## config.mk

```make
export PLATFORM = ihp-sg13g2
export DESIGN_NAME = pooling_stream
export DESIGN_NICKNAME = d
export VERILOG_FILES = /design/src/rtl/pooling_stream.sv
export SDC_FILE = /design/constraint.sdc
export NUM_CORES = 1
export LEC_CHECK = 0
export ABC_AREA = 1
export BUFFER_PORTS_ARGS = -buffer_cell sg13g2_buf_2
export CAP_MARGIN = 40
export CORE_MARGIN = 20
export CORE_UTILIZATION = 35
export CTS_BUF_LIST = sg13g2_buf_4 sg13g2_buf_8
export DETAILED_ROUTE_END_ITERATION = 10
export PLACE_DENSITY = 0.59
export SLEW_MARGIN = 20
export SYNTH_ARGS = -nofsm -noshare
export SYNTH_HDL_FRONTEND = slang
export SYNTH_SLANG_ARGS = --single-unit
```

## constraint.sdc

```tcl
create_clock -name clk -period 4.1 [get_ports clk]
set_input_delay 0.205 -clock clk [delete_from_list [all_inputs] [get_ports clk]]
set_output_delay 0.205 -clock clk [all_outputs]
set_load 0.02 [all_outputs]
```

## src/rtl/pooling_stream.sv

```systemverilog
// Streaming pooling engine. CH channels are pooled in parallel over windows of
// WIN serial beats. Modes are max, min, rounded average and saturating sum on
// signed IL.FL fixed-point data. The result is held until the consumer takes it.
//
// state | meaning
// ------+-----------------------------------------------------------
// IDLE  | waiting for the first beat of a window; accumulators get loaded
// ACC   | folding beats 2..WIN into the accumulators; stalls on !in_valid
// DONE  | result registered on out_data; waiting for output_taken
module pooling_stream #(
    parameter int IL  = 4,
    parameter int FL  = 16,
    parameter int CH  = 4,
    parameter int WIN = 4
) (
    input  logic                     clk,
    input  logic                     reset,
    input  logic [1:0]               mode,
    input  logic                     in_valid,
    input  logic [CH*(IL+FL)-1:0]    in_data,
    output logic                     in_ready,
    output logic                     out_valid,
    output logic [CH*(IL+FL)-1:0]    out_data,
    input  logic                     output_taken,
    output logic [1:0]               state,
    output logic [$clog2(WIN)-1:0]   count
);

    localparam int W  = IL + FL;
    localparam int LG = $clog2(WIN);
    localparam int CW = $clog2(WIN);
    // Headroom of LG bits lets a full window of sums accumulate without wrap.
    localparam int AW = W + LG;

    localparam logic [1:0] ST_IDLE = 2'b00;
    localparam logic [1:0] ST_ACC  = 2'b01;
    localparam logic [1:0] ST_DONE = 2'b10;

    localparam logic [1:0] MODE_MAX = 2'b00;
    localparam logic [1:0] MODE_MIN = 2'b01;
    localparam logic [1:0] MODE_AVG = 2'b10;

    localparam logic signed [AW-1:0] SAT_MAX = {{(LG+1){1'b0}}, {(W-1){1'b1}}};
    localparam logic signed [AW-1:0] SAT_MIN = {{(LG+1){1'b1}}, {(W-1){1'b0}}};
    localparam logic signed [AW-1:0] HALF    = AW'(WIN / 2);

    logic [1:0]             mode_r;
    logic signed [AW-1:0]   acc      [CH];
    logic signed [AW-1:0]   xe       [CH];
    logic signed [AW-1:0]   acc_nxt  [CH];
    logic signed [AW-1:0]   pre      [CH];
    logic [CH*W-1:0]        res_pk;
    logic                   last_beat;

    // Handshake outputs depend on state only, never on in_valid/output_taken.
    always_comb begin
        in_ready  = (state == ST_IDLE) || (state == ST_ACC);
        out_valid = (state == ST_DONE);
    end

    // The window completes on the beat accepted while count == WIN-1 in ACC.
    always_comb begin
        last_beat = (state == ST_ACC) && (count == CW'(WIN - 1));
    end

    // Next accumulator value per channel: load on first beat, fold afterwards.
    always_comb begin
        for (int c = 0; c < CH; c++) begin
            xe[c] = {{LG{in_data[c*W + W - 1]}}, in_data[c*W +: W]};
            if (state == ST_IDLE) begin
                acc_nxt[c] = xe[c];
            end else begin
                case (mode_r)
                    MODE_MAX: acc_nxt[c] = (xe[c] > acc[c]) ? xe[c] : acc[c];
                    MODE_MIN: acc_nxt[c] = (xe[c] < acc[c]) ? xe[c] : acc[c];
                    default:  acc_nxt[c] = acc[c] + xe[c];
                endcase
            end
        end
    end

    // Result per channel. Average rounds half toward +inf via the +WIN/2 bias
    // before the arithmetic shift. The clamp is what makes sum saturate; for
    // max/min/avg the value is already inside W bits, so it never triggers.
    always_comb begin
        res_pk = '0;
        for (int c = 0; c < CH; c++) begin
            if (mode_r == MODE_AVG) begin
                pre[c] = (acc_nxt[c] + HALF) >>> LG;
            end else begin
                pre[c] = acc_nxt[c];
            end
            if (pre[c] > SAT_MAX) begin
                res_pk[c*W +: W] = SAT_MAX[W-1:0];
            end else if (pre[c] < SAT_MIN) begin
                res_pk[c*W +: W] = SAT_MIN[W-1:0];
            end else begin
                res_pk[c*W +: W] = pre[c][W-1:0];
            end
        end
    end

    // Window sequencing: accumulate, register result, hold until taken.
    always_ff @(posedge clk or negedge reset) begin
        if (!reset) begin
            state    <= ST_IDLE;
            count    <= '0;
            mode_r   <= '0;
            out_data <= '0;
            for (int c = 0; c < CH; c++) begin
                acc[c] <= '0;
            end
        end else begin
            case (state)
                ST_IDLE: begin
                    if (in_valid) begin
                        mode_r <= mode;
                        for (int c = 0; c < CH; c++) begin
                            acc[c] <= acc_nxt[c];
                        end
                        count <= CW'(1);
                        state <= ST_ACC;
                    end
                end
                ST_ACC: begin
                    if (in_valid) begin
                        for (int c = 0; c < CH; c++) begin
                            acc[c] <= acc_nxt[c];
                        end
                        if (last_beat) begin
                            out_data <= res_pk;
                            count    <= '0;
                            state    <= ST_DONE;
                        end else begin
                            count <= count + 1'b1;
                        end
                    end
                end
                ST_DONE: begin
                    if (output_taken) begin
                        state <= ST_IDLE;
                    end
                end
                default: begin
                    state <= ST_IDLE;
                    count <= '0;
                end
            endcase
        end
    end

endmodule

```

# Yosys cells after proc, flatten, opt, wreduce, memory -nomap -nowiden
# Cells that the tools add are included.
dict set report op_classes {
  n_shift 0
  reduce_logical 10
  eq_ne 9
  div_mod_pow 0
  muxes 36
  n_lt_le_gt_ge 16
  n_mul 0
  add_sub_neg 9
  bitwise_logic 1
}
# op count
set ops {}
lappend ops {{$mux 22} 16}
lappend ops {{$pmux 22 s2} 4}
lappend ops {{$mux 20} 8}
lappend ops {{$add 22x20->22} 4}
lappend ops {{$add 22x3->22 const B} 4}
lappend ops {{$gt 20x22->1} 4}
lappend ops {{$gt 22x20->1 const B} 4}
lappend ops {{$lt 20x22->1} 4}
lappend ops {{$lt 22x20->1 const B} 4}
lappend ops {{$mux 2} 6}
lappend ops {{$pmux 2 s3} 2}
lappend ops {{$eq 2x2->1 const B} 3}
lappend ops {{$ne 2x2->1 const B} 3}
lappend ops {{$reduce_and 3->1} 2}
lappend ops {{$eq 2x1->1 const B} 2}
lappend ops {{$logic_not 2->1} 2}
lappend ops {{$reduce_and 2->1} 2}
lappend ops {{$reduce_and 4->1} 1}
lappend ops {{$add 2x1->2 const B} 1}
lappend ops {{$ne 2x1->1 const B} 1}
lappend ops {{$reduce_or 2->1} 1}
lappend ops {{$logic_and 1x1->1} 1}
lappend ops {{$logic_or 1x1->1} 1}
lappend ops {{$not 1->1} 1}
dict set report word_totals {
  reg_bits 174
  out_inout_bits 86
  n_memories 0
  latchBits 0
  in_bits 86
  rom_bits 0
  ramBits 0
  elab_cells 89
}

# Depth between registers and ports, before layout
# Gate-level depths: netlist of run 1.
dict set report depth {
  ltp_word 9
  depth_mapped 46
  mapped_depth_nobuf 44
}

# Worst setup path before layout of run 1
# No wires, ideal clock.
dict set report synth_timing {
  kind {input to register}
  start {in in_data[2]}
  end {reg out_data[19]}
  t_arrival_ns 2.964
  setup_ns 0.117
  stages 39
  setup_slack_ns 1.019
  t_required_ns 3.983
  n_path_buf 5
  path_cell_list {buf_8 xor2_1 inv_4 nand3_1 nor2b_1 o21ai_1 nand2_1 nand2_2 nand2_2 nand2_2 nand2_2 nand2_2 nand2_2 nand2_2 nand2_2 nand2_2 nand3_1 nand2_1 [... 3 more ...] o21ai_1 buf_1 nor3_2 nand4_1 buf_4 nor3_2 nand3_1 buf_4 nor3_2 nand2_2 nor2_2 nand3_1 nor2_2 nand2_2 nor3_2 xnor2_1 nand2_2 nand2_2}
}
dict set report synth_via {
  elab_chain_cells 9
  word_cells_on_any_way 13
  cone_classes {2 x add/sub; 4 x order compare; 7 x mux}
}
# item line
set synth_rtl {}
lappend synth_rtl {{from (decl)} 20} ;# input logic [CH*(IL+FL)-1:0] in_data,
lappend synth_rtl {{$lt 20x22->1 / $gt 20x22->1 (equally long branches)} {75, 74}}
lappend synth_rtl {{$mux 22, on equally long branches} {75, 74}}
lappend synth_rtl {{$pmux 22 s2} 73} ;# case (mode_r)
lappend synth_rtl {{$mux 22 (*)} 70} ;# if (state == ST_IDLE) begin
lappend synth_rtl {{$add 22x3->22} 89} ;# pre[c] = (acc_nxt[c] + HALF) >>> LG;
lappend synth_rtl {{$mux 22 (*)} 88} ;# if (mode_r == MODE_AVG) begin
lappend synth_rtl {{$lt 22x20->1} 95} ;# end else if (pre[c] < SAT_MIN) begin
lappend synth_rtl {{$mux 20} 95}
lappend synth_rtl {{$mux 20 (*)} 93} ;# if (pre[c] > SAT_MAX) begin
lappend synth_rtl {{to (signal assigned)} 131} ;# out_data <= res_pk;
lappend synth_rtl {{to (decl)} 23} ;# output logic [CH*(IL+FL)-1:0] out_data,
# Every way passes the cells marked *; elsewhere a longest branch is shown, timed or not.
# A chain may end at the register's enable or synchronous reset.

# Final worst setup path of run 1
dict set report layout_timing {
  start {reg acc[4] (netlist name)}
  end {reg out_data[76]}
}
dict set report layout_via {
  elab_chain_cells 9
  word_cells_on_any_way 13
  cone_classes {2 x add/sub; 4 x order compare; 7 x mux}
}
# item line
set layout_rtl {}
lappend layout_rtl {{from (decl)} 48} ;# logic signed [AW-1:0] acc [CH];
lappend layout_rtl {{from (signal, indexed assignment)} 119} ;# acc[c] <= acc_nxt[c];
lappend layout_rtl {{from (signal, indexed assignment)} 128} ;# acc[c] <= acc_nxt[c];
lappend layout_rtl {{$lt 20x22->1 / $gt 20x22->1 (equally long branches)} {75, 74}}
lappend layout_rtl {{$mux 22, on equally long branches} {75, 74}}
lappend layout_rtl {{$pmux 22 s2 (*)} 73}
lappend layout_rtl {{$mux 22 (*)} 70}
lappend layout_rtl {{$add 22x3->22} 89}
lappend layout_rtl {{$mux 22 (*)} 88}
lappend layout_rtl {{$lt 22x20->1} 95}
lappend layout_rtl {{$mux 20} 95}
lappend layout_rtl {{$mux 20 (*)} 93}
# Marked as above.

==> results_dict.tcl, run 1 <==
set metrics [dict create \
    status "finished, violations left" \
    failed_checks "fanout limit" \
    synth_compound_area_share_pct 16.4 \
    first_global_vias 17000 \
    chipWidth_um 334 \
    final_cells 2862 \
    slew_viol_final 0 \
    dieArea_um2 111000 \
    grt_pass1_wl_um 114000 \
    critPathLaunchType "register" \
    seq_area_frac_synth_pct 28.2 \
    reg2regPathDepth 36 \
    cp-startpoint "acc[4]" \
    period_share_pct 91.1 \
    grt.total_usage_pct 8.68 \
    fmax_mhz 268 \
    initial_core_util_pct 35.8 \
    cp-endpoint "out_data[76]" \
    final_nets 2936 \
    cts_tree "built" \
    die_height_um 334 \
    setup_slack_ns 0.364 \
    reg2reg_setup_slack_ns 0.36 \
    cts-buffers-inserted 49 \
    yosys.area_share.simple_pct 37.6 \
    drc 0 \
    first_pass_iters 5 \
    yosysWarnings 1 \
    synthToLayoutAreaGrowth_pct 5.17 \
    syn-instance-count 2686 \
    nWellTaps 0 \
    finalWirelength_um 74400 \
    fp-row-count 76 \
    synth_cell_types 36 \
    syn-cell-area_um2 30200 \
    grt_max_degree 17 \
    placedCellCount 2784 \
    ioPinCount 172 \
    critPathRequiredTime_ns 4.32 \
    slowest_stage "dfrbpq_1" \
    totalPowerFinal_mw 12.6 \
    ant_nets 0 \
    first_iter_violations 1014 \
    cts.sinks 174 \
    worstSkewPairLatency_ns 0.36 \
    power_density_nw_per_um2 396 \
    critPathMostFrequentCell "nand2_1" \
    synth_comb_area_leader "simple AND/OR/NAND/NOR gates" \
    max_stage_delay_ns 0.24 \
    tightest_slew_ns 0.674 \
    n_antenna_cell 0 \
    cp.arrival_ns 3.96 \
    finalSetupViolCount 0 \
    final_area_um2 31800 \
    hold_class "input pin to register" \
    wl_per_cell_um 26.0 \
    ir_worst_vdd_mv 12.4 \
    period_needed_ns 3.74 \
    power_leakage_nw 3370 \
    syn_area_per_cell_um2 11.2 \
    ys_ff_latch 174 \
    placeableCoreArea_um2 84300 \
    pre_cts_ws_ns 0.231 \
    clkTransAtPathRegs_ns 0.03 \
    grt-ovfl-total 0 \
    antenna_found_initial 0 \
    root_buffer "buf_8" \
    crit_path_end_kind "register" \
    synthMuxAreaShare_pct 0.180 \
    synth_xor_xnor_area_share_pct 2.69 \
    cp_max_fo 5 \
    io_buffer_count 171 \
    vias_per_cell 6.09 \
    hold_violations 0 \
    gp_congestion 0.499 \
    relSlewSlack_pct 73.1 \
    dpl.hpwl_um 60000 \
    clockBufferDepth 3 \
    place_area_um2 30400 \
    mostFrequentLayoutCells "nand2_1, inv_1, nor2_1, nand3_1, a21oi_1" \
    vias 17400 \
    final_common_cell "nand2_1" \
    drive_above_1_share_pct 13.8 \
    r2r_end "out_data[76]" \
    h-tree-depth 5 \
    drv_fanout 1 \
    max-cap-violations 0 \
    regToRegStartpoint "acc[4]" \
    skew_ns 0.0140 \
    critPathKind "register to register" \
    synth_nets 2772 \
]
## cells in the mapped netlist, drive strengths merged
library cell,number,area share (%)
a21o,3,0.13
a21oi,216,6.7
a221oi,14,0.67
a22oi,102,3.7
and2,7,0.22
and3,2,0.084
buf,251,8.8
dfrbpq,174,28
dlygate4sd2,1,0.048
inv,331,6.1
mux2,3,0.18
nand2,656,17
nand2b,56,1.9
nand3,214,6.4
nand3b,24,1.0
nand4,21,0.76
nor2,302,7.4
nor2b,32,1.0
nor3,39,1.5
nor4,8,0.29
o21ai,173,5.2
or2,1,0.030
xnor2,34,1.6
xor2,22,1.1
## layout make-up
class / count / area, um2
Fill cell: 5755 / 52500
Multi-Input combinational cell: 1929 / 17200
Sequential cell: 174 / 8520
Timing Repair Buffer: 365 / 2980
Inverter: 331 / 1840
Clock buffer: 49 / 1160
Clock inverter: 14 / 76.2
## cells by family (layout without fill, tap and decap cells)
group	Yosys count	after routing
and+or+nand+nor	1362	1362
buffers and inverters	583	759
AOI/OAI and AO/OA	508	508
DFF	174	174
xor gates and xnor gates	56	56
muxes	3	3
## metrics by stage
step	utilization [%]	TNS [ns]	hold slack [ns]
after global routing	37.7	-0.0495	0.0174
final	37.7	0	0.0557
after global placement	36.1	0	0.283
after detailed placement	36.1	0	0.286
after floorplan	-	0	0.287
after CTS	37.6	0	0.00450
## critical path, delay by kind of cell (launching register included)
kind / cells / cell delay (ns)
AND/OR/NAND/NOR: 28 / 2.35
buffers and inverters: 5 / 0.58
AO/OA/AOI/OAI: 2 / 0.26
flip-flops: 1 / 0.24
XOR/XNOR: 1 / 0.15
## state kept, by name (all words and copies together), names as in the netlist
| name | flops |
|---|---|
| acc | 88 |
| count | 2 |
| mode_r | 2 |
| out_data | 80 |
| state | 2 |
## layer usage
| layer | vias up | track usage, % | routed length [um] |
|---|---|---|---|
| Metal1 | 9062 | - | - |
| Metal4 | 2 | 0.345 | 3020 |
| Metal5 | - | 0 | 4 |
| Metal2 | 7930 | 21.1 | 38200 |
| Metal3 | 422 | 14.0 | 33200 |
## how the worst min path moves through the flow
stage | end | cells after the start | slack, ns | from
final | mode_r[0] | 3 | 0.06 | mode[0]
after global routing | mode_r[1] | 3 | 0.02 | mode[1]
after CTS | mode_r[1] | 3 | 0.005 | mode[1]
after detailed placement | out_data[79] | 2 | 0.29 | out_data[79]
after global placement | out_data[3] | 2 | 0.28 | out_data[3]
after floorplan | state[1] | 1 | 0.29 | output_taken
## what timing repair did
| item | in CTS | in global routing |
|---|---|---|
| endpoints found under the hold margin | 1 | 0 |
| resized for setup | 0 | 3 |
| endpoints found under the setup margin | 0 | 21 |
| hold buffers | 1 | 0 |
| setup buffers | 0 | 14 |
## power by group
part           switching (mW)  internal, mW  total, mW
sequential              0.468          3.43       3.90
combinational            4.74          2.48       7.22
clock                   0.579         0.887       1.47
total                    5.79          6.79       12.6
No activity file was read; power rests on OpenSTA's default activity.
==> inputs of run 2 (changes only) <==
- ABC_AREA: 1 -> default
==> run 2 against run 1 <==
Net effect:
- the flow still finishes with violations (fanout limit)
- setup slack better by 0.021 ns
- count of clock-buffer cells in the layout did not move
- core utilization down 1.2 points
- critical path depth decreased by 19
- register-to-register slack gained 0.02 ns
- fmax rose by 0.56%
- total power grew 11%
- non-clock buffer count is 120 higher
- largest power group unchanged
==> results_dict.tcl, run 2 <==
set metrics [dict create \
    status "finished, violations left" \
    failed_checks "fanout limit" \
    wl_metal2_um 48500 \
    drv_fanout 1 \
    reg.largest.list "acc: 88 flops, out_data: 80 flops" \
    p_clk_share_pct 10.5 \
    final_nets 3359 \
    tns_ns 0 \
    ir_worst_vdd_mv 5.58 \
    grt_max_degree 17 \
    max-cap-violations 0 \
    power_leakage_nw 4270 \
    finalSetupViolCount 0 \
    drc 0 \
    synth_top_area_share_pct 22.8 \
    critPathLaunchType "register" \
    cp_max_fo 8 \
    pwr-share-seq_pct 27.7 \
    clockBufferDepth 3 \
    synth_nets 3276 \
    seqCellArea_um2 8520 \
    grt.total_usage_pct 9.59 \
    drive_above_1_share_pct 7.61 \
    hold_violations 0 \
    synth_ff_type "dfrbpq_1" \
    ant_nets 0 \
    ys_ff_latch 174 \
    skew_ns 0.0137 \
    gp_congestion 0.495 \
    reg2regPathDepth 17 \
    p_int_mw 7.27 \
    antenna_found_initial 0 \
    crit_path_end_kind "register" \
    syn-cell-area_um2 37300 \
    slew_viol_final 0 \
    worstSkewPairLatency_ns 0.34 \
    mostFrequentLayoutCells "o21ai_1, nand2_1, buf_1, nor2_1, a21oi_1" \
    vias_per_cell 6.73 \
    yosysWarnings 1 \
    dr_wl_metal3_um 48900 \
    syn_area_per_cell_um2 11.7 \
    period_needed_ns 3.72 \
    cp-startpoint "acc[12]" \
    hold_ws_ns 0.0757 \
    synth_cell_types 38 \
    hold_depth 3 \
    wl_per_cell_um 30.8 \
    tightest_slew_ns 0.767 \
    largest-register "acc" \
    critPathKind "register to register" \
    io_buffer_count 171 \
    synthTopCellsByCount "o21ai_1, nand2_1, nor2_1, buf_1, a21oi_1" \
    dieArea_um2 134000 \
    multiInputGateArea_um2 23600 \
    grt-ovfl-total 0 \
    synth.area.top_cells "dfrbpq_1, o21ai_1, nand2_1, nor2_1, a21oi_1" \
    critPathRequiredTime_ns 4.30 \
    nWellTaps 0 \
    swShare_pct 47.8 \
    totalPowerFinal_mw 13.9 \
    initial_core_util_pct 35.6 \
    die_height_um 367 \
    hold_class "input pin to register" \
    dr.max_layer_used "Metal5" \
    power_frac_comb_pct 61.7 \
    seq_area_frac_synth_pct 22.8 \
    grt_pass1_wl_um 151000 \
    dpl.hpwl_um 81700 \
    root_buffer "buf_8" \
    syn-instance-count 3190 \
    period_share_pct 90.6 \
    route.metal4.wl_um 3670 \
    synthToLayoutAreaGrowth_pct 2.39 \
    fp-row-count 85 \
    synthMostInstantiatedCell "o21ai_1" \
    final_common_cell "o21ai_1" \
    first_iter_violations 1222 \
    fmax_mhz 269 \
    first_pass_iters 5 \
    largest_reg_flops 88 \
    vias 22100 \
    cp.arrival_ns 3.92 \
    placeableCoreArea_um2 105000 \
    relSlewSlack_pct 69.4 \
    clkTransAtPathRegs_ns 0.03 \
    finalWirelength_um 101000 \
    regToRegStartpoint "acc[12]" \
    ioPinCount 172 \
    first_global_vias 21700 \
    min_from "mode[0]" \
    n_antenna_cell 0 \
    h-tree-depth 5 \
    chipWidth_um 367 \
    cts.sinks 174 \
    yosys.area.top_type "dfrbpq_1" \
    p_switching_mw 6.66 \
    cts-buffers-inserted 49 \
    fillCellCount 7109 \
    cts_tree "built" \
    power_density_nw_per_um2 365 \
    rsz0062_at_grt "false" \
]
run 2: power groups by stage:
stage               combinational (mW)  sequential, mW  clock [mW]
global route                      9.49            3.95        1.56
floorplan                         6.81            3.67           0
finish                            8.60            3.86        1.47
global placement                  8.46            3.88           0
CTS                               8.51            3.87        1.48
detailed placement                8.46            3.88           0
run 2: timing repair:
item                                   CTS  global route
endpoints found under the hold margin    1             2
setup buffers                            0             0
hold buffers                             1             2
gates resized for setup                  0             0
run 2: cells by family (layout without fill, tap and decap cells):
family	after synthesis	in the layout	synth area share, %
AOI/OAI and AO/OA	871	871	23.9
and+or+nand+nor	1312	1312	31.0
muxes	77	77	3.75
xor gates and xnor gates	115	115	4.47
DFF	174	174	22.8
buffers and inverters	641	736	14.0
run 2: per-stage QoR:
stage / area, um2 / utilization (%) / cells / worst slack (ns)
floorplan: 37300 / - / 3190 / 1.39
global placement: 36900 / 35.3 / 3219 / 0.422
detailed placement: 36900 / 35.3 / 3219 / 0.431
CTS: 38200 / 36.5 / 3283 / 0.452
global route: 38200 / 36.5 / 3285 / 0.0309
finish: 38200 / 36.5 / 3285 / 0.385
run 2: worst paths after layout:
kind,slack [ns],to
worst max-delay path,0.38,out_data[79]
worst min-delay path,0.08,mode_r[0]
min in group asynchronous,0.14,acc[28]
worst min register to register,0.28,acc[3]
worst max register to register,0.38,out_data[79]
max in group asynchronous,2.81,out_data[38]
run 2: cell type report:
class                           count  share of cell area (%)
Clock buffer                       49                    3.02
Clock inverter                     14                   0.199
Inverter                          188                    2.68
Multi-Input combinational cell   2375                    61.7
Sequential cell                   174                    22.3
Timing Repair Buffer              485                    10.1
run 2: worst max-delay path, stage by stage, from the launching register on:
cell      delay [ns]
dfrbpq_1        0.23
or2_1           0.21
a221oi_1        0.18
a221oi_1        0.14
o21ai_1         0.16
a22oi_1         0.16
a21oi_1         0.20
buf_1           0.20
mux2_1          0.16
buf_1           0.20
o21ai_1         0.18
or4_1           0.33
nor4_1          0.19
nand4_1         0.36
nor4_2          0.25
nand4_1         0.18
xnor2_1         0.14
o21ai_1         0.11
run 2: layer usage:
metal | track usage, % | up-vias
Metal5 | 0 | -
Metal4 | 0.0882 | 6
Metal3 | 16.9 | 592
Metal2 | 21.8 | 10300
Metal1 | - | 11200
